Note: the PDK is modified. The flow below ran on ASAP7 with modified .lib files, in which the cells' delays, pin capacitances and power were randomly rescaled. The results are therefore not those of the original ASAP7. The other PDK files (.lef, .gds, wire RC) are unchanged.

[src/rtl/vpu_pkg.sv]
// rtl/vpu_pkg.sv - shared opcodes, IR field positions, issue FSM states
package vpu_pkg;

    localparam logic [4:0] OP_MOV = 5'd1;
    localparam logic [4:0] OP_ADD = 5'd2;
    localparam logic [4:0] OP_SUB = 5'd3;
    localparam logic [4:0] OP_MUL = 5'd4;
    localparam logic [4:0] OP_OR  = 5'd5;
    localparam logic [4:0] OP_AND = 5'd6;
    localparam logic [4:0] OP_XOR = 5'd7;

    localparam int OPER_MSB  = 31;
    localparam int OPER_LSB  = 27;
    localparam int RDST_MSB  = 26;
    localparam int RDST_LSB  = 22;
    localparam int RSRC1_MSB = 21;
    localparam int RSRC1_LSB = 17;
    localparam int IMM_BIT   = 16;
    localparam int RSRC2_MSB = 15;
    localparam int RSRC2_LSB = 11;
    localparam int ISRC_MSB  = 15;
    localparam int ISRC_LSB  = 0;

    typedef enum logic [1:0] {
        ST_IDLE,
        ST_PRESENT,
        ST_GAP
    } issue_state_t;

    function automatic logic is_legal_op(input logic [4:0] op);
        return (op >= OP_MOV) && (op <= OP_XOR);
    endfunction

endpackage

[src/rtl/vpu_issue_fifo.sv]
// rtl/vpu_issue_fifo.sv - synchronous FIFO exposing head and the entry behind it
module vpu_issue_fifo #(
    parameter int DEPTH = 4,
    parameter int WIDTH = 32
) (
    input  logic                     clk,
    input  logic                     rst_n,
    input  logic                     push,
    input  logic [WIDTH-1:0]         push_data,
    input  logic                     pop,
    output logic [WIDTH-1:0]         head,
    output logic [WIDTH-1:0]         head_next,
    output logic                     full,
    output logic                     empty,
    output logic [$clog2(DEPTH):0]   level
);
    localparam int AW = $clog2(DEPTH);
    localparam logic [AW:0] LEVEL_FULL = (AW + 1)'(DEPTH);
    localparam logic [AW:0] LEVEL_ONE  = (AW + 1)'(1);

    logic [WIDTH-1:0] mem [DEPTH];
    logic [AW-1:0]    wr_ptr;
    logic [AW-1:0]    rd_ptr;
    logic             do_push;
    logic             do_pop;

    assign full      = (level == LEVEL_FULL);
    assign empty     = (level == '0);
    assign do_push   = push && !full;
    assign do_pop    = pop && !empty;
    assign head      = mem[rd_ptr];
    assign head_next = mem[rd_ptr + AW'(1)];

    always_ff @(posedge clk) begin
        if (do_push) begin
            mem[wr_ptr] <= push_data;
        end
    end

    always_ff @(posedge clk) begin
        if (!rst_n) begin
            wr_ptr <= '0;
            rd_ptr <= '0;
            level  <= '0;
        end else begin
            if (do_push) begin
                wr_ptr <= wr_ptr + AW'(1);
            end
            if (do_pop) begin
                rd_ptr <= rd_ptr + AW'(1);
            end
            if (do_push && !do_pop) begin
                level <= level + LEVEL_ONE;
            end else if (!do_push && do_pop) begin
                level <= level - LEVEL_ONE;
            end
        end
    end

endmodule

[src/rtl/vpu_issue.sv]
// rtl/vpu_issue.sv - encodes operation requests into IR words and issues them with a gap
module vpu_issue
    import vpu_pkg::*;
#(
    parameter int DEPTH     = 4,
    parameter int ISSUE_GAP = 1
) (
    input  logic                   clk,
    input  logic                   rst_n,
    input  logic                   req_valid,
    output logic                   req_ready,
    input  logic [4:0]             req_op,
    input  logic                   req_imm_mode,
    input  logic [4:0]             req_rdst,
    input  logic [4:0]             req_rsrc1,
    input  logic [4:0]             req_rsrc2,
    input  logic [15:0]            req_imm,
    output logic [31:0]            ir_out,
    output logic                   ir_valid,
    input  logic                   ir_ready,
    output logic                   err_illegal,
    output logic [15:0]            issued_cnt,
    output logic [$clog2(DEPTH):0] fifo_level
);
    localparam int LW = $clog2(DEPTH) + 1;
    localparam int GW = (ISSUE_GAP > 1) ? $clog2(ISSUE_GAP) : 1;
    localparam logic [GW-1:0] GAP_LAST = GW'((ISSUE_GAP > 0) ? ISSUE_GAP - 1 : 0);

    issue_state_t  state;
    issue_state_t  state_n;
    logic [31:0]   enc;
    logic          req_fire;
    logic          legal;
    logic          push;
    logic          pop;
    logic          load;
    logic [31:0]   load_data;
    logic [31:0]   head;
    logic [31:0]   head_next;
    logic          full;
    logic          empty;
    logic [GW-1:0] gap_cnt;

    always_comb begin
        enc = '0;
        enc[OPER_MSB:OPER_LSB]   = req_op;
        enc[RDST_MSB:RDST_LSB]   = req_rdst;
        enc[RSRC1_MSB:RSRC1_LSB] = req_rsrc1;
        enc[IMM_BIT]             = req_imm_mode;
        if (req_imm_mode) begin
            enc[ISRC_MSB:ISRC_LSB] = req_imm;
        end else begin
            enc[RSRC2_MSB:RSRC2_LSB] = req_rsrc2;
        end
    end

    assign req_ready = !full;
    assign req_fire  = req_valid && req_ready;
    assign legal     = is_legal_op(req_op);
    assign push      = req_fire && legal;
    assign ir_valid  = (state == ST_PRESENT);
    assign pop       = ir_valid && ir_ready;

    vpu_issue_fifo #(
        .DEPTH (DEPTH),
        .WIDTH (32)
    ) u_fifo (
        .clk       (clk),
        .rst_n     (rst_n),
        .push      (push),
        .push_data (enc),
        .pop       (pop),
        .head      (head),
        .head_next (head_next),
        .full      (full),
        .empty     (empty),
        .level     (fifo_level)
    );

    // The presented entry stays in the FIFO until its handshake, so a zero-gap
    // reissue must take the entry behind the one being popped.
    always_comb begin
        state_n   = state;
        load      = 1'b0;
        load_data = head;
        case (state)
            ST_IDLE: begin
                if (!empty) begin
                    state_n = ST_PRESENT;
                    load    = 1'b1;
                end
            end
            ST_PRESENT: begin
                if (ir_ready) begin
                    if (ISSUE_GAP > 0) begin
                        state_n = ST_GAP;
                    end else if (fifo_level >= LW'(2)) begin
                        state_n   = ST_PRESENT;
                        load      = 1'b1;
                        load_data = head_next;
                    end else begin
                        state_n = ST_IDLE;
                    end
                end
            end
            ST_GAP: begin
                if (gap_cnt == GAP_LAST) begin
                    if (!empty) begin
                        state_n = ST_PRESENT;
                        load    = 1'b1;
                    end else begin
                        state_n = ST_IDLE;
                    end
                end
            end
            default: state_n = ST_IDLE;
        endcase
    end

    always_ff @(posedge clk) begin
        if (!rst_n) begin
            state       <= ST_IDLE;
            ir_out      <= '0;
            err_illegal <= 1'b0;
            issued_cnt  <= '0;
            gap_cnt     <= '0;
        end else begin
            state       <= state_n;
            err_illegal <= req_fire && !legal;
            gap_cnt     <= (state == ST_GAP) ? gap_cnt + GW'(1) : '0;
            if (load) begin
                ir_out <= load_data;
            end
            if (pop) begin
                issued_cnt <= issued_cnt + 16'd1;
            end
        end
    end

endmodule

[config.mk]
export PLATFORM = asap7
export DESIGN_NAME = vpu_issue
export DESIGN_NICKNAME = d
export VERILOG_FILES = /design/src/rtl/vpu_pkg.sv /design/src/rtl/vpu_issue_fifo.sv /design/src/rtl/vpu_issue.sv
export SDC_FILE = /design/constraint.sdc
export NUM_CORES = 1
export LEC_CHECK = 0
export ABC_AREA = 0
export BUFFER_PORTS_ARGS = -buffer_cell BUFx2_ASAP7_75t_R
export CAP_MARGIN = 20
export CORE_MARGIN = 0.75
export CORE_UTILIZATION = 40
export CORNER = WC
export CTS_CLUSTER_DIAMETER = 10
export DETAILED_ROUTE_END_ITERATION = 6
export PLACE_DENSITY = 0.67
export SYNTH_ARGS = -nofsm -noshare
export SYNTH_HDL_FRONTEND = slang
export SYNTH_SLANG_ARGS = --single-unit
export WC_NLDM_LIB_FILES = /design/modified/asap7sc7p5t_AO_RVT_SS_nldm_211120.lib /design/modified/asap7sc7p5t_INVBUF_RVT_SS_nldm_220122.lib /design/modified/asap7sc7p5t_OA_RVT_SS_nldm_211120.lib /design/modified/asap7sc7p5t_SIMPLE_RVT_SS_nldm_211120.lib /design/modified/asap7sc7p5t_SEQ_RVT_SS_nldm_220123.lib
[constraint.sdc]
# times in ps, capacitances in fF
create_clock -name clk -period 475 [get_ports clk]
set_clock_uncertainty 15 [all_clocks]
set_input_delay 23.75 -clock clk [delete_from_list [all_inputs] [get_ports clk]]
set_output_delay 23.75 -clock clk [all_outputs]
set_load 2 [all_outputs]
[asap7_excerpts/config.mk]
# Excerpt of asap7/config.mk
# The design's config.mk overrides what is set with ?=.
export DONT_USE_CELLS          = *x1p*_ASAP7* *xp*_ASAP7*
export DONT_USE_CELLS          += SDF* ICG*
export IO_PLACER_H             ?= M4
export IO_PLACER_V             ?= M5
export PLACE_DENSITY ?= 0.60
export MIN_ROUTING_LAYER       ?= M2
export MIN_CLK_ROUTING_LAYER   ?= M4
export MAX_ROUTING_LAYER       ?= M7
[asap7_excerpts/tech.lef]
# Excerpt of asap7/lef/asap7_tech_1x_201209.lef
LAYER M1
  TYPE ROUTING ;
  DIRECTION VERTICAL ;
  PITCH 0.036 ;
  WIDTH 0.018 ;
END M1
LAYER M2
  TYPE ROUTING ;
  DIRECTION HORIZONTAL ;
  WIDTH 0.018 ;
  PITCH 0.045 0.036 ;
END M2
LAYER M3
  TYPE ROUTING ;
  DIRECTION VERTICAL ;
  PITCH 0.036 ;
  WIDTH 0.018 ;
END M3
LAYER M4
  TYPE ROUTING ;
  DIRECTION HORIZONTAL ;
  PITCH 0.048 ;
  WIDTH 0.024 ;
END M4
LAYER M5
  TYPE ROUTING ;
  DIRECTION VERTICAL ;
  PITCH 0.048 ;
  WIDTH 0.024 ;
END M5
LAYER M6
  TYPE ROUTING ;
  DIRECTION HORIZONTAL ;
  PITCH 0.064 ;
  WIDTH 0.032 ;
END M6
LAYER M7
  TYPE ROUTING ;
  DIRECTION VERTICAL ;
  PITCH 0.064 ;
  WIDTH 0.032 ;
  TYPE ROUTING ;
  DIRECTION VERTICAL ;
END M7
# Excerpt of asap7/lef/asap7sc7p5t_28_R_1x_220121a.lef
SITE asap7sc7p5t
  CLASS CORE ;
  SIZE 0.054 BY 0.270 ;
END asap7sc7p5t
[asap7_excerpts/setRC.tcl]
# Excerpt of asap7/setRC.tcl
# kohm/um and fF/um, for estimates until the routed wires are extracted.
set_layer_rc -layer M2 -resistance 4.62311E-02 -capacitance 1.84542E-01
set_layer_rc -layer M3 -resistance 3.63251E-02 -capacitance 1.53955E-01
set_layer_rc -layer M4 -resistance 2.03083E-02 -capacitance 1.89434E-01
set_layer_rc -layer M5 -resistance 1.93005E-02 -capacitance 1.71593E-01
set_layer_rc -layer M6 -resistance 1.18619E-02 -capacitance 1.76146E-01
set_layer_rc -layer M7 -resistance 1.25311E-02 -capacitance 1.47030E-01
set_wire_rc -signal -resistance 3.23151E-02 -capacitance 1.73323E-01
set_wire_rc -clock -resistance 5.13971E-02 -capacitance 1.44549E-01
[asap7_excerpts/modified/cells.lib]
/* Modified .lib (not the original ASAP7 values) */
/* Excerpt of the modified library that the flow read. It holds, for a selection of cell families,
   the type with the most total area after synthesis of the first run. Some cells of the worst setup
   path after synthesis of the first run are included. Some of that path's arcs have their delay
   table, with only the index points near the path's slews and loads. The other tables are samples,
   cut to their first index points. All files have the units and conditions of the first. Everything
   else is left out. */
/* /design/modified/asap7sc7p5t_AO_RVT_SS_nldm_211120.lib (modified) */
library (asap7sc7p5t_AO_RVT_SS_nldm_211120) {
  delay_model : table_lookup;
  capacitive_load_unit (1,ff);
  leakage_power_unit : "1pW";
  time_unit : "1ps";
  voltage_unit : "1V";
  input_threshold_pct_fall : 50;
  input_threshold_pct_rise : 50;
  nom_voltage : 0.63;
  output_threshold_pct_fall : 50;
  output_threshold_pct_rise : 50;
  slew_lower_threshold_pct_fall : 10;
  slew_lower_threshold_pct_rise : 10;
  slew_upper_threshold_pct_fall : 90;
  slew_upper_threshold_pct_rise : 90;
  lu_table_template (delay_template_7x7_x1) {
    variable_1 : input_net_transition;
    variable_2 : total_output_net_capacitance;
  }
  power_lut_template (power_template_7x7_x1) {
    variable_1 : input_transition_time;
    variable_2 : total_output_net_capacitance;
  }
  cell (AO21x1_ASAP7_75t_R) {
    area : 0.08748;
    leakage_power () {
      value : 1308.37;
    }
    pin (Y) {
      direction : output;
      function : "(A1 * A2) + (B)";
      timing () {
        related_pin : "A1";
        timing_sense : positive_unate;
        timing_type : combinational;
        cell_rise (delay_template_7x7_x1) {
          index_1 ("5, 10");
          index_2 ("0.72, 1.44");
          values ( \
            "24.2851, 29.4528", \
            "25.5278, 30.6986" \
          );
        }
      }
      internal_power () {
        related_pin : "B";
        when : "(!A1 * !A2)";
        rise_power (power_template_7x7_x1) {
          index_1 ("5, 10");
          index_2 ("0.72, 1.44");
          values ( \
            "0.0899985, 0.0929508", \
            "0.0873915, 0.0904581" \
          );
        }
      }
    }
    pin (A1) {
      direction : input;
      capacitance : 0.529941;
      rise_capacitance : 0.529941;
      fall_capacitance : 0.522272;
    }
    pin (A2) {
      direction : input;
      capacitance : 0.5441;
      rise_capacitance : 0.543854;
      fall_capacitance : 0.5441;
    }
    pin (B) {
      direction : input;
      capacitance : 0.545015;
      rise_capacitance : 0.541101;
      fall_capacitance : 0.545015;
    }
  }
}
/* /design/modified/asap7sc7p5t_INVBUF_RVT_SS_nldm_220122.lib (modified) */
library (asap7sc7p5t_INVBUF_RVT_SS_nldm_211120) {
  lu_table_template (delay_template_7x7_x1) {
    variable_1 : input_net_transition;
    variable_2 : total_output_net_capacitance;
  }
  cell (BUFx2_ASAP7_75t_R) {
    area : 0.0729;
    leakage_power () {
      value : 2131.07;
    }
    pin (Y) {
      direction : output;
      function : "A";
    }
    pin (A) {
      direction : input;
      capacitance : 0.6078;
      rise_capacitance : 0.6078;
      fall_capacitance : 0.60765;
    }
  }
  cell (BUFx3_ASAP7_75t_R) {
    area : 0.08748;
    pin (Y) {
      direction : output;
      function : "A";
      timing () {
        related_pin : "A";
        timing_sense : positive_unate;
        timing_type : combinational;
        cell_fall (delay_template_7x7_x1) {
          index_1 ("10, 20, 40");
          index_2 ("2.88, 5.76, 11.52");
          values ( \
            "22.3639, 26.5941, 34.0884", \
            "25.1072, 29.3478, 36.8483", \
            "30.3025, 34.559, 42.0565" \
          );
        }
      }
    }
    pin (A) {
      direction : input;
      capacitance : 0.705248;
      rise_capacitance : 0.705187;
      fall_capacitance : 0.705248;
    }
  }
  cell (INVx1_ASAP7_75t_R) {
    area : 0.04374;
    leakage_power () {
      value : 1074.88;
    }
    pin (Y) {
      direction : output;
      function : "!A";
      timing () {
        related_pin : "A";
        timing_sense : negative_unate;
        timing_type : combinational;
        cell_rise (delay_template_7x7_x1) {
          index_1 ("5, 10");
          index_2 ("0.72, 1.44, 2.88");
          values ( \
            "9.83667, 14.4771, 23.6399", \
            "11.5884, 16.2608, 25.4342" \
          );
        }
      }
    }
    pin (A) {
      direction : input;
      capacitance : 0.601917;
      rise_capacitance : 0.601917;
      fall_capacitance : 0.601236;
    }
  }
}
/* /design/modified/asap7sc7p5t_OA_RVT_SS_nldm_211120.lib (modified) */
library (asap7sc7p5t_OA_RVT_SS_nldm_211120) {
  lu_table_template (delay_template_7x7_x1) {
    variable_1 : input_net_transition;
    variable_2 : total_output_net_capacitance;
  }
  cell (OA211x2_ASAP7_75t_R) {
    area : 0.11664;
    leakage_power () {
      value : 2985.48;
    }
    pin (Y) {
      direction : output;
      function : "(A1 * B * C) + (A2 * B * C)";
      timing () {
        related_pin : "A1";
        timing_sense : positive_unate;
        timing_type : combinational;
        cell_rise (delay_template_7x7_x1) {
          index_1 ("5, 10, 20");
          index_2 ("1.44, 2.88");
          values ( \
            "28.7538, 33.7124", \
            "29.8083, 34.7547", \
            "32.0589, 37.0198" \
          );
        }
      }
    }
    pin (A1) {
      direction : input;
      capacitance : 0.371065;
      rise_capacitance : 0.369044;
      fall_capacitance : 0.371065;
    }
    pin (A2) {
      direction : input;
      capacitance : 0.39475;
      rise_capacitance : 0.39475;
      fall_capacitance : 0.394381;
    }
    pin (B) {
      direction : input;
      capacitance : 0.299252;
      rise_capacitance : 0.299252;
      fall_capacitance : 0.295147;
    }
    pin (C) {
      direction : input;
      capacitance : 0.307628;
      rise_capacitance : 0.307628;
      fall_capacitance : 0.301981;
    }
  }
}
/* /design/modified/asap7sc7p5t_SIMPLE_RVT_SS_nldm_211120.lib (modified) */
library (asap7sc7p5t_SIMPLE_RVT_SS_nldm_211120) {
  lu_table_template (delay_template_7x7_x1) {
    variable_1 : input_net_transition;
    variable_2 : total_output_net_capacitance;
  }
  power_lut_template (power_template_7x7_x1) {
    variable_1 : input_transition_time;
    variable_2 : total_output_net_capacitance;
  }
  cell (AND2x2_ASAP7_75t_R) {
    area : 0.08748;
    leakage_power () {
      value : 3207.01;
    }
    pin (Y) {
      direction : output;
      function : "(A * B)";
    }
    pin (A) {
      direction : input;
      capacitance : 0.492246;
      rise_capacitance : 0.492246;
      fall_capacitance : 0.480869;
    }
    pin (B) {
      direction : input;
      capacitance : 0.539427;
      rise_capacitance : 0.538877;
      fall_capacitance : 0.539427;
    }
  }
  cell (AND3x2_ASAP7_75t_R) {
    area : 0.10206;
    pin (Y) {
      direction : output;
      function : "(A * B * C)";
      timing () {
        related_pin : "C";
        timing_sense : positive_unate;
        timing_type : combinational;
        cell_rise (delay_template_7x7_x1) {
          index_1 ("20, 40, 80");
          index_2 ("1.44, 2.88");
          values ( \
            "43.873, 50.3858", \
            "47.6785, 54.0447", \
            "54.3686, 60.9597" \
          );
        }
      }
    }
    pin (A) {
      direction : input;
      capacitance : 0.602875;
      rise_capacitance : 0.602686;
      fall_capacitance : 0.602875;
    }
    pin (B) {
      direction : input;
      capacitance : 0.56043;
      rise_capacitance : 0.56043;
      fall_capacitance : 0.549959;
    }
    pin (C) {
      direction : input;
      capacitance : 0.596444;
      rise_capacitance : 0.596444;
      fall_capacitance : 0.584798;
    }
  }
  cell (NAND2x1_ASAP7_75t_R) {
    area : 0.08748;
    leakage_power () {
      value : 815.92;
    }
    pin (Y) {
      direction : output;
      function : "(!A) + (!B)";
      timing () {
        related_pin : "B";
        timing_sense : negative_unate;
        timing_type : combinational;
        cell_rise (delay_template_7x7_x1) {
          index_1 ("10, 20, 40");
          index_2 ("0.72, 1.44");
          values ( \
            "13.263, 17.9676", \
            "16.6706, 21.2037", \
            "21.9502, 27.9183" \
          );
        }
      }
      internal_power () {
        related_pin : "B";
        rise_power (power_template_7x7_x1) {
          index_1 ("5, 10, 20");
          index_2 ("0.72, 1.44, 2.88");
          values ( \
            "0.230703, 0.237919, 0.243168", \
            "0.221228, 0.230263, 0.236521", \
            "0.21387, 0.218744, 0.227867" \
          );
        }
      }
    }
    pin (A) {
      direction : input;
      capacitance : 1.11913;
      rise_capacitance : 1.11913;
      fall_capacitance : 1.07983;
    }
    pin (B) {
      direction : input;
      capacitance : 1.11858;
      rise_capacitance : 1.11847;
      fall_capacitance : 1.11858;
    }
  }
  cell (NOR2x1_ASAP7_75t_R) {
    area : 0.08748;
    leakage_power () {
      value : 1311.95;
    }
    pin (Y) {
      direction : output;
      function : "(!A * !B)";
      timing () {
        related_pin : "A";
        timing_sense : negative_unate;
        timing_type : combinational;
        cell_rise (delay_template_7x7_x1) {
          index_1 ("5, 10");
          index_2 ("0.72, 1.44");
          values ( \
            "11.4347, 15.2477", \
            "12.773, 16.6143" \
          );
        }
      }
    }
    pin (A) {
      direction : input;
      capacitance : 0.930803;
      rise_capacitance : 0.903961;
      fall_capacitance : 0.930803;
    }
    pin (B) {
      direction : input;
      capacitance : 0.946097;
      rise_capacitance : 0.946097;
      fall_capacitance : 0.944392;
    }
  }
  cell (OR3x1_ASAP7_75t_R) {
    area : 0.08748;
    leakage_power () {
      value : 1478.14;
    }
    pin (Y) {
      direction : output;
      function : "(A) + (B) + (C)";
    }
    pin (A) {
      direction : input;
      capacitance : 0.554671;
      rise_capacitance : 0.554671;
      fall_capacitance : 0.553923;
    }
    pin (B) {
      direction : input;
      capacitance : 0.516012;
      rise_capacitance : 0.509352;
      fall_capacitance : 0.516012;
    }
    pin (C) {
      direction : input;
      capacitance : 0.516538;
      rise_capacitance : 0.507515;
      fall_capacitance : 0.516538;
    }
  }
  cell (OR5x1_ASAP7_75t_R) {
    area : 0.11664;
    pin (Y) {
      direction : output;
      function : "(A) + (B) + (C) + (D) + (E)";
      timing () {
        related_pin : "E";
        timing_sense : positive_unate;
        timing_type : combinational;
        cell_fall (delay_template_7x7_x1) {
          index_1 ("20, 40");
          index_2 ("0.72, 1.44");
          values ( \
            "72.2391, 79.1788", \
            "75.2608, 82.1968" \
          );
        }
      }
    }
    pin (A) {
      direction : input;
      capacitance : 0.487889;
      rise_capacitance : 0.487889;
      fall_capacitance : 0.485786;
    }
    pin (B) {
      direction : input;
      capacitance : 0.439086;
      rise_capacitance : 0.432788;
      fall_capacitance : 0.439086;
    }
    pin (C) {
      direction : input;
      capacitance : 0.437526;
      rise_capacitance : 0.429327;
      fall_capacitance : 0.437526;
    }
    pin (D) {
      direction : input;
      capacitance : 0.438819;
      rise_capacitance : 0.429161;
      fall_capacitance : 0.438819;
    }
    pin (E) {
      direction : input;
      capacitance : 0.476387;
      rise_capacitance : 0.46573;
      fall_capacitance : 0.476387;
    }
  }
  cell (XNOR2x2_ASAP7_75t_R) {
    area : 0.16038;
    leakage_power () {
      value : 2787.97;
    }
    pin (Y) {
      direction : output;
      function : "(A * B) + (!A * !B)";
      timing () {
        related_pin : "A";
        timing_sense : positive_unate;
        timing_type : combinational;
        when : "B";
        cell_rise (delay_template_7x7_x1) {
          index_1 ("5, 10");
          index_2 ("1.44, 2.88");
          values ( \
            "22.2359, 26.3395", \
            "23.1587, 27.2638" \
          );
        }
      }
    }
    pin (A) {
      direction : input;
      capacitance : 1.13676;
      rise_capacitance : 1.13574;
      fall_capacitance : 1.13676;
    }
    pin (B) {
      direction : input;
      capacitance : 1.08208;
      rise_capacitance : 1.08208;
      fall_capacitance : 0.974796;
    }
  }
}
/* /design/modified/asap7sc7p5t_SEQ_RVT_SS_nldm_220123.lib (modified) */
library (asap7sc7p5t_SEQ_RVT_SS_nldm_220123) {
  lu_table_template (delay_template_7x7) {
    variable_1 : input_net_transition;
    variable_2 : total_output_net_capacitance;
  }
  power_lut_template (passive_power_template_7x1) {
    variable_1 : input_transition_time;
  }
  cell (DFFHQNx1_ASAP7_75t_R) {
    area : 0.2916;
    leakage_power () {
      value : 3242.69;
    }
    pin (QN) {
      direction : output;
      function : "IQN";
      timing () {
        related_pin : "CLK";
        timing_sense : non_unate;
        timing_type : rising_edge;
        cell_fall (delay_template_7x7) {
          index_1 ("5, 10");
          index_2 ("0.72, 1.44, 2.88");
          values ( \
            "38.6082, 43.2608, 50.5845", \
            "39.6235, 44.2737, 51.6046" \
          );
        }
      }
    }
    pin (CLK) {
      direction : input;
      capacitance : 0.366243;
      rise_capacitance : 0.366185;
      fall_capacitance : 0.366243;
      internal_power () {
        when : "(!D * !QN)";
        fall_power (passive_power_template_7x1) {
          index_1 ("5, 10, 20");
          values ( \
            "0.410685, 0.408771, 0.405043" \
          );
        }
      }
    }
    pin (D) {
      direction : input;
      capacitance : 0.430275;
      rise_capacitance : 0.430275;
      fall_capacitance : 0.425299;
    }
    ff (IQN,IQNN) {
      clocked_on : "CLK";
      next_state : "!D";
    }
  }
}
(results with the modified .lib)
# Use of the excerpt's cells after synthesis of the first run
[synth_cells_by_type]
columns = ["lib_cell", "n", "area_um2"]
rows = [
  ["DFFHQNx1", 187, 54.529],
  ["AO21x1", 127, 11.110],
  ["NAND2x1", 106, 9.273],
  ["OA211x2", 64, 7.465],
  ["AND2x2", 82, 7.173],
  ["BUFx2", 91, 6.634],
  ["NOR2x1", 67, 5.861],
  ["INVx1", 123, 5.380],
  ["OR3x1", 34, 2.974],
  ["XNOR2x2", 9, 1.443],
  ["OR5x1", 3, 0.350],
  ["AND3x2", 1, 0.102],
  ["BUFx3", 1, 0.087],
  ["types not in the excerpt (11)", 100, 9.842],
  ["total", 995, 122.224],
]

# Slew, load and delay along the worst setup path after synthesis of the first run
# OpenSTA, ideal clock, no wires.
[synth_path_start]
kind = "register to register"
launch_clk_at_ps = 0.0
[synth_path_arcs]
columns = ["lib_cell", "arc", "edges", "input_slew_ps", "load_fF", "arc_delay_ps"]
rows = [
  ["DFFHQNx1", "CLK->QN", "rise->fall", 0.0, 2.67, 48.5],
  ["OR3x1", "B->Y", "fall->fall", 29.6, 0.53, 45.3],
  ["OR4x1", "D->Y", "fall->fall", 16.7, 1.66, 65.6],
  ["BUFx3", "A->Y", "fall->fall", 31.7, 5.79, 32.4],
  ["OR5x1", "E->Y", "fall->fall", 20.0, 1.12, 76.1],
  ["NAND2x1", "B->Y", "fall->rise", 30.0, 0.60, 18.4],
  ["AND3x2", "C->Y", "rise->rise", 21.4, 0.43, 39.6],
]
[synth_path_end]
arrival_ps = 326.0
required_time_ps = 443.8
slack_ps = 117.9

(results with the modified .lib)
==> results.cfg, run 1 <==
[clock_tree]
postCtsSetupBuffers = 0
cts_buffers = 17
cts.sinks = 187
htreeDepth = 4
cts_buffer_depth = 2
cts_tree = done
cts.reportedPaths.clkPinSlew_ps = 18
cts_root_buf = BUFx4
clkLatencyLatePin_ps = 97

[worst_hold_path]
hold_class = input pin to flip-flop
holdPathStages = 4

[worst_setup_path]
reg2reg_depth = 6
crit_fanout = 26
crit_type = flip-flop to flip-flop
worst_ep_arrival_time_ps = 463
required_ps = 550
cp-start-kind = flip-flop
worst_setup_path_end_kind = flip-flop

[global_route]
grt_max_degree = 47
first_global_vias = 7762
grt_first_pass_wirelength_um = 3720
grt_overflow = 0
grtUsageTotal_pct = 7.85

[power]
cellLeakagePower_uw = 2.09
p_seq_share_pct = 48.8
p_int_uw = 674
p_comb_share_pct = 19.0
power.density_mw_per_mm2 = 6470
irDropWorstVdd_v = 0.00238
power.share.clock_pct = 32.2
p_switching_uw = 227
netSwitchingFraction_pct = 25.1

[synth]
syn-num-nets = 1036
synth_compound_area_share_pct = 17.9
ys_seq_elements = 187
synth_cell_types = 24
synth_fa_ha_area_share_pct = 0
synth_comb_area_leader = simple AND/OR/NAND/NOR gates
yosys.area_share.simple_pct = 26.3
syn_inst = 995
synth_area_per_cell_sq_um = 0.123
yosysWarnings = 1
syn_area_sq_um = 122
synth-xor-area-share_pct = 1.31
seq_area_frac_synth_pct = 44.6

[route]
vias = 8283
via_per_inst = 6.56
wl_m2_um = 982
first_pass_iters = 4
drcViolationCount = 0
wl_per_cell_um = 1.80
routed_wl_um = 2270
routed-wl-m3_um = 1080
drtIter0Drc = 207
ant_nets = 0
wl_m4_um = 152

[floorplanning]
fp-row-count = 64
fp.dieH_um = 19.0
die_area_sq_um = 360
start_util_pct = 40.6
die_x_um = 19.0
io_pins = 95
fp.coreArea_sq_um = 301

[sta]
rsz0062_at_grt = false
relSlewSlack_pct = 24.6
drv_slew = 0
max_freq_mhz = 2580
setup_violations = 0
hold_viol = 0
whs_ps = 5.18
period_needed_ps = 388
tightest_slew_ps = 241
setup_tns_ps = 0
timing.final.crit_share_pct = 81.6

[final_layout]
fill_cells = 1532
syn2layout_area_growth_pct = 14.2
num-nets-final = 1162
insertedDiodeCount = 0
drive_gt1_share_pct = 37.4

[place]
portBuffers = 94
gp_congestion = 0.535
dpl.hpwl_um = 1460

[run]
drv_cap = 0

[outcome]
run_status = completed
==> Yosys cell counts (all sizes together) <==
| master | count | share of area, % |
|---|---|---|
| OA211 | 64 | 6.1 |
| AND4 | 5 | 0.42 |
| OR5 | 3 | 0.29 |
| OR2 | 15 | 1.1 |
| NAND2 | 106 | 7.6 |
| AO21 | 127 | 9.1 |
| OAI21 | 5 | 0.48 |
| OR3 | 34 | 2.4 |
| XOR2 | 1 | 0.13 |
| NOR2 | 67 | 4.8 |
| AOI211 | 1 | 0.14 |
| INV | 123 | 4.4 |
| AND2 | 82 | 5.9 |
| AND3 | 37 | 2.7 |
| OR4 | 10 | 0.84 |
| NOR3 | 2 | 0.26 |
| BUF | 92 | 5.5 |
| OA21 | 21 | 1.8 |
| DFFHQN | 187 | 45 |
| XNOR2 | 9 | 1.2 |
| AND5 | 1 | 0.095 |
| AOI21 | 3 | 0.29 |
==> final timing paths <==
path / start / to / slack, ps
setup / recovery: u_fifo.level[0]$_SDFFE_PN0P_ / u_fifo.mem[0][6]$_DFFE_PP_ / 87
hold / removal: req_rsrc2[1] / u_fifo.mem[1][12]$_DFFE_PP_ / 5
setup reg to reg: u_fifo.level[0]$_SDFFE_PN0P_ / u_fifo.mem[0][6]$_DFFE_PP_ / 87
hold reg to reg: u_fifo.mem[1][30]$_DFFE_PP_ / u_fifo.mem[1][30]$_DFFE_PP_ / 33
==> sequential cells by signal, summed over array words and instances, names as in the netlist <==
register,flops
err_illegal,1
gap_cnt,1
issued_cnt,16
ir_out,32
u_fifo.level,3
u_fifo.mem,128
u_fifo.wr_ptr,2
state,2
u_fifo.rd_ptr,2
==> routing by layer <==
layer,vias up,share of wire [%],global-route usage (%)
M3,338,47,15.6
M7,-,0,0
M1,3434,-,-
M6,0,0,0
M4,71,6.7,1.92
M5,0,2.6,1.86
M2,4440,43,18.8
==> cells by family after synthesis <==
group                  Yosys count
buffers and inverters          215
AND/OR/NAND/NOR                362
XOR/XNOR                        10
AO/OA/AOI/OAI                  221
flip-flops                     187
==> layout make-up <==
type                       instances  area (sq um)  share of cell area [%]
multi-input combinational        593          55.6                    39.8
sequential                       187          54.6                    39.1
timing repair buffer             199          14.8                    10.6
inverter                         123          5.38                    3.86
clock buffer                      24          4.77                    3.42
tap                              128          3.73                    2.68
clock inverter                     8         0.714                   0.512
==> worst max-delay path, stage by stage, from the launching register on <==
cell      delay [ps]
DFFHQNx1          56
NAND2x1           40
OA21x2            41
AND4x1           100
BUFx5             68
NOR2x1            20
AO21x1            33
==> per-stage QoR <==
stage	power (uW)	utilization, %	std cells	worst slack [ps]	instance area [sq um]
2_1_floorplan	592	-	995	118	122
3_3_place_gp	608	42.4	1144	98.9	128
3_5_place_dp	609	42.4	1144	93.0	128
4_1_cts	907	46.3	1262	90.4	140
5_1_grt	929	46.3	1262	69.0	140
6_report	903	46.3	1262	87.2	140
==> power groups by stage <==
| stage | registers (uW) | logic [uW] | clock network [uW] |
|---|---|---|---|
| 6_report | 441 | 172 | 291 |
| 5_1_grt | 443 | 182 | 304 |
| 4_1_cts | 441 | 172 | 294 |
| 3_5_place_dp | 450 | 159 | 0 |
| 3_3_place_gp | 450 | 158 | 0 |
| 2_1_floorplan | 447 | 145 | 0 |
==> placed cells by master, fill, tap and decap left out, types with 5 or more instances in the layout <==
cell and instances:
BUFx2 190, DFFHQNx1 186, BUFx3 7, AO21x1 127
AND4x1 5, OA21x2 21, NOR2x1 67, OA211x2 64
AND2x2 82, OR2x2 15, OR4x1 10, OAI21x1 5
BUFx10 18, OR3x1 34, INVx1 124, XNOR2x2 9
AND3x1 36, NAND2x1 106
==> what timing repair did <==
item | in CTS | in global routing
hold endpoints to repair | 121 | 0
hold buffers | 86 | 0
resized for setup | 0 | 0
No activity file was read; power rests on OpenSTA's default activity.
==> run 2, diff against run 1 <==
==> constraint.sdc (replaced) <==
# times in ps, capacitances in fF
create_clock -name clk -period 390 [get_ports clk]
set_clock_uncertainty 15 [all_clocks]
set_input_delay 19.5 -clock clk [delete_from_list [all_inputs] [get_ports clk]]
set_output_delay 19.5 -clock clk [all_outputs]
set_load 2 [all_outputs]
(results with the modified .lib)
==> results.cfg, run 2 (same netlist as run 1, synthesis figures left out) <==
[clock_tree]
cts_tree = done
cts_buffers = 17
cts.sinks = 187
htreeDepth = 4
postCtsSetupBuffers = 0
cts_root_buf = BUFx4
cts_buffer_depth = 2
cts_resized = 0
cts.reportedPaths.clkPinSlew_ps = 19
clkLatencyLatePin_ps = 97

[place]
gp_congestion = 0.538
dp.cells = 1151
portBuffers = 94
dp_slack_ps = 33.1
dpl.hpwl_um = 1450

[floorplanning]
fp.coreArea_sq_um = 301
die_area_sq_um = 360
fp.dieH_um = 19.0
start_util_pct = 40.6
io_pins = 95
die_x_um = 19.0
fp-row-count = 64

[global_route]
first_global_vias = 7708
grt_overflow = 0
grt_first_pass_wirelength_um = 3610
grtUsageTotal_pct = 7.64
grt_max_degree = 53

[outcome]
run_status = completed

[sta]
setup_tns_ps = 0
hold_viol = 0
tightest_slew_ps = 162
setup_violations = 0
rsz0062_at_grt = false
relSlewSlack_pct = 49.3
drv_slew = 0
timing.final.crit_share_pct = 94.0
max_freq_mhz = 2730
period_needed_ps = 367
fin_ws_ps = 23.4

[worst_setup_path]
critPathTopFamily = simple AND/OR/NAND/NOR gates
cp_cell_sequence = NAND2x1 -> OA21x2 -> AND2x2 -> AND3x1 -> BUFx2 -> AO21x1 -> BUFx2
crit_top_cell = BUFx2
cp-start-kind = flip-flop
reg2reg_slack_ps = 23
worst_setup_path_end_kind = flip-flop
crit_fanout = 15
crit_type = flip-flop to flip-flop
critical_path_buf_inv_count = 2
slowest_stage = DFFHQNx1
required_ps = 458
worst_ep_arrival_time_ps = 434
slowest_delay_ps = 57

[power]
power.density_mw_per_mm2 = 7590
p_total_uw = 1070
irDropWorstVdd_v = 0.00266
cellLeakagePower_uw = 2.12

[final_layout]
final_cell_count_no_fill = 1275
num-nets-final = 1177
largestRegisters = u_fifo.mem x128, ir_out x32, issued_cnt x16
final_common_cell = BUFx2
final_cell_mix = BUFx2, DFFHQNx1, AO21x1
syn2layout_area_growth_pct = 14.9
insertedDiodeCount = 0
largest_reg_flops = 128
drive_gt1_share_pct = 38.1
largest-register = u_fifo.mem
fill_cells = 1539

[route]
first_pass_iters = 3
vias = 8304
drtIter0Drc = 124
wl_per_cell_um = 1.75
routed_wl_um = 2230
ant_nets = 0
via_per_inst = 6.51
drcViolationCount = 0

[run]
drv_cap = 0

[worst_hold_path]
hold_class = input pin to flip-flop
[run 2: cell count changes in the layout (fill, tap and decap cells not counted), sizes merged]
cell and delta:
INV +1, BUF +12
[run 2: metrics by stage]
stage / utilization (%) / area [sq um] / hold WS [ps]
2_1_floorplan: - / 122 / 22.4
3_3_place_gp: 42.7 / 129 / 31.7
6_report: 46.6 / 140 / 2.30
3_5_place_dp: 42.7 / 129 / 32.0
4_1_cts: 46.6 / 140 / 0.341
5_1_grt: 46.6 / 140 / 0.978
[run 2: timing repair]
item                                    in CTS  in global routing
hold buffers                                93                  1
endpoints found under the setup margin       0                  0
hold endpoints to repair                   135                  1
[run 2: report_power, final]
group	internal, uW	total, uW	switching (uW)
logic	134	209	74.0
registers	493	536	42.4
clock network	169	320	152
total	796	1070	268
[run 2: cell type report]
cell class                      count  area, sq um  share of cell area (%)
Multi-Input combinational cell    593         55.6                    39.6
Sequential cell                   187         54.6                    38.9
Timing Repair Buffer              214         16.3                    11.6
Inverter                          123         5.38                    3.83
Clock buffer                       21         4.07                    2.90
Tap cell                          128         3.73                    2.66
Clock inverter                      9        0.758                   0.540
[run 2: layer usage]
layer | routed length (um) | GRT usage (%) | vias up
M2 | 972 | 18.5 | 4391
M6 | 0 | 0 | 0
M3 | 1040 | 15.0 | 385
M4 | 173 | 1.94 | 66
M5 | 46 | 1.79 | 0
M1 | - | - | 3462
M7 | 0 | 0 | -
[run 2: worst paths after layout]
check	start	to	cells past startpoint
setup / recovery	u_fifo.level[1]$_SDFFE_PN0P_	u_fifo.mem[3][27]$_DFFE_PP_	7
hold / removal	req_imm[12]	u_fifo.mem[0][12]$_DFFE_PP_	4
setup reg to reg	u_fifo.level[1]$_SDFFE_PN0P_	u_fifo.mem[3][27]$_DFFE_PP_	7
hold reg to reg	u_fifo.mem[2][30]$_DFFE_PP_	u_fifo.mem[2][30]$_DFFE_PP_	1
[run 2: worst reg2reg max path: stages (launching register included)]
cell and delay, ps:
DFFHQNx1 57, NAND2x1 37, OA21x2 42, AND2x2 44, AND3x1 45, BUFx2 51
AO21x1 43, BUFx2 20
==> run 3, diff against run 2 <==
--- a/config.mk
+++ b/config.mk
@@ -8,12 +8,14 @@
 export ABC_AREA = 0
 export BUFFER_PORTS_ARGS = -buffer_cell BUFx2_ASAP7_75t_R
 export CAP_MARGIN = 20
+export CELL_PAD_IN_SITES_DETAIL_PLACEMENT = 1
+export CELL_PAD_IN_SITES_GLOBAL_PLACEMENT = 1
 export CORE_MARGIN = 0.75
 export CORE_UTILIZATION = 40
 export CORNER = WC
 export CTS_CLUSTER_DIAMETER = 10
 export DETAILED_ROUTE_END_ITERATION = 6
-export PLACE_DENSITY = 0.67
+export PLACE_DENSITY = 0.79
 export SYNTH_ARGS = -nofsm -noshare
 export SYNTH_HDL_FRONTEND = slang
 export SYNTH_SLANG_ARGS = --single-unit
(results with the modified .lib)
==> results.cfg, run 3 (same netlist as run 1, synthesis figures left out) <==
[sta]
hold_viol = 0
setup_violations = 0
whs_ps = 2.34
rsz0062_at_grt = false
drv_slew = 0
timing.final.crit_share_pct = 93.5
relSlewSlack_pct = 46.2
max_freq_mhz = 2740
setup_tns_ps = 0
tightest_slew_ps = 172
period_needed_ps = 365

[final_layout]
num-nets-final = 1173
largest_reg_flops = 128
insertedDiodeCount = 0
syn2layout_area_growth_pct = 15.6
final_cell_mix = BUFx2, DFFHQNx1, AO21x1
final_common_cell = BUFx2
largest-register = u_fifo.mem
largestRegisters = u_fifo.mem x128, ir_out x32, issued_cnt x16
drive_gt1_share_pct = 38.1

[worst_setup_path]
cp-start-kind = flip-flop
crit_fanout = 20
worst_ep_arrival_time_ps = 440
required_ps = 465
reg2reg_depth = 7
reg2reg_slack_ps = 25
rr_startpoint = u_fifo.level[1]$_SDFFE_PN0P_
worst_setup_path_end_kind = flip-flop
reg2reg_to = u_fifo.mem[3][21]$_DFFE_PP_
startpoint = u_fifo.level[1]$_SDFFE_PN0P_
crit_type = flip-flop to flip-flop

[power]
power.density_mw_per_mm2 = 7930
irDropWorstVdd_v = 0.00324
cellLeakagePower_uw = 2.14

[outcome]
run_status = completed

[worst_hold_path]
holdPathStages = 4
hold_class = input pin to flip-flop
min_to = u_fifo.mem[1][13]$_DFFE_PP_
hp-start = req_rsrc2[2]

[floorplanning]
fp.coreArea_sq_um = 301
fp-row-count = 64
start_util_pct = 40.6
fp.dieH_um = 19.0
die_area_sq_um = 360
die_x_um = 19.0
io_pins = 95

[route]
wl_m2_um = 1040
wl_m4_um = 145
routed_wl_um = 2440
drtIter0Drc = 219
via_per_inst = 6.63
wl_per_cell_um = 1.91
drcViolationCount = 0
first_pass_iters = 4
ant_nets = 0
top_layer_used = M5
vias = 8446
routed-wl-m3_um = 1210

[global_route]
first_global_vias = 8303
grt_overflow = 0
grtUsageTotal_pct = 8.39
grt_max_degree = 55
grt_first_pass_wirelength_um = 3980

[clock_tree]
clkLatencyLatePin_ps = 99
htreeDepth = 4
cts_tree = done
cts_root_buf = BUFx4
cts.reportedPaths.clkPinSlew_ps = 19
cts_buffer_depth = 2
cts.sinks = 187
cts_resized = 0
cts_buffers = 17

[place]
portBuffers = 94
gp_congestion = 0.530
dpl.hpwl_um = 1530

[run]
drv_cap = 0
run 3: cell count changes in the layout (fill, tap and decap cells not counted), moves of 2 or more:
cell     change
BUFx2        -5
BUFx12f      +3
BUFx10       +2
BUFx5        +2
INVx3        -2
run 3: how the worst max path moves through the flow:
stage | depth (start not counted) | slack (ps) | to
floorplan | 6 | 33 | issued_cnt[8]$_SDFFE_PN0P_
global placement | 5 | 35 | issued_cnt[15]$_SDFFE_PN0P_
detailed placement | 5 | 31 | issued_cnt[15]$_SDFFE_PN0P_
CTS | 7 | 24 | u_fifo.mem[3][27]$_DFFE_PP_
global route | 7 | 11 | u_fifo.mem[3][27]$_DFFE_PP_
finish | 7 | 25 | u_fifo.mem[3][21]$_DFFE_PP_
run 3: critical path, cell delays in order, from the launching register on:
cell	delay, ps
DFFHQNx1	59
NAND2x1	38
OAI21x1	24
OR4x1	65
BUFx2	52
AND2x2	45
AO21x1	33
BUFx2	22
run 3: cell type report:
type	instances	area, sq um
clock buffers	27	5.35
clock inverters	5	0.700
fillers	2005	160
inverters	123	5.38
multi-input cells	593	55.6
flip-flops and latches	187	54.6
well taps	128	3.73
repair buffers	210	16.0
run 3: per-stage QoR:
| step | instances | util [%] | worst slack, ps | cell area [sq um] | power [uW] |
|---|---|---|---|---|---|
| after floorplan | 995 | - | 32.9 | 122 | 721 |
| after global placement | 1148 | 42.6 | 35.2 | 129 | 740 |
| after detailed placement | 1148 | 42.6 | 31.2 | 129 | 743 |
| after CTS | 1273 | 46.9 | 24.4 | 141 | 1120 |
| after global routing | 1273 | 46.9 | 10.8 | 141 | 1150 |
| final | 1273 | 46.9 | 25.2 | 141 | 1120 |
run 3: layer usage:
| metal | track usage (%) | up-vias |
|---|---|---|
| M1 | - | 3456 |
| M2 | 19.5 | 4612 |
| M3 | 17.6 | 314 |
| M4 | 1.96 | 64 |
| M5 | 1.60 | 0 |
| M6 | 0 | 0 |
| M7 | 0 | - |
run 3: what timing repair did:
action | 4_1_cts | 5_1_grt
hold buffers | 93 | 0
endpoints found under the hold margin | 125 | 0
setup buffers | 0 | 0
run 3: where the power goes:
| group | switching [uW] | internal [uW] | total (uW) |
|---|---|---|---|
| clock | 160 | 214 | 374 |
| combinational | 75.2 | 133 | 209 |
| sequential | 43.6 | 493 | 537 |
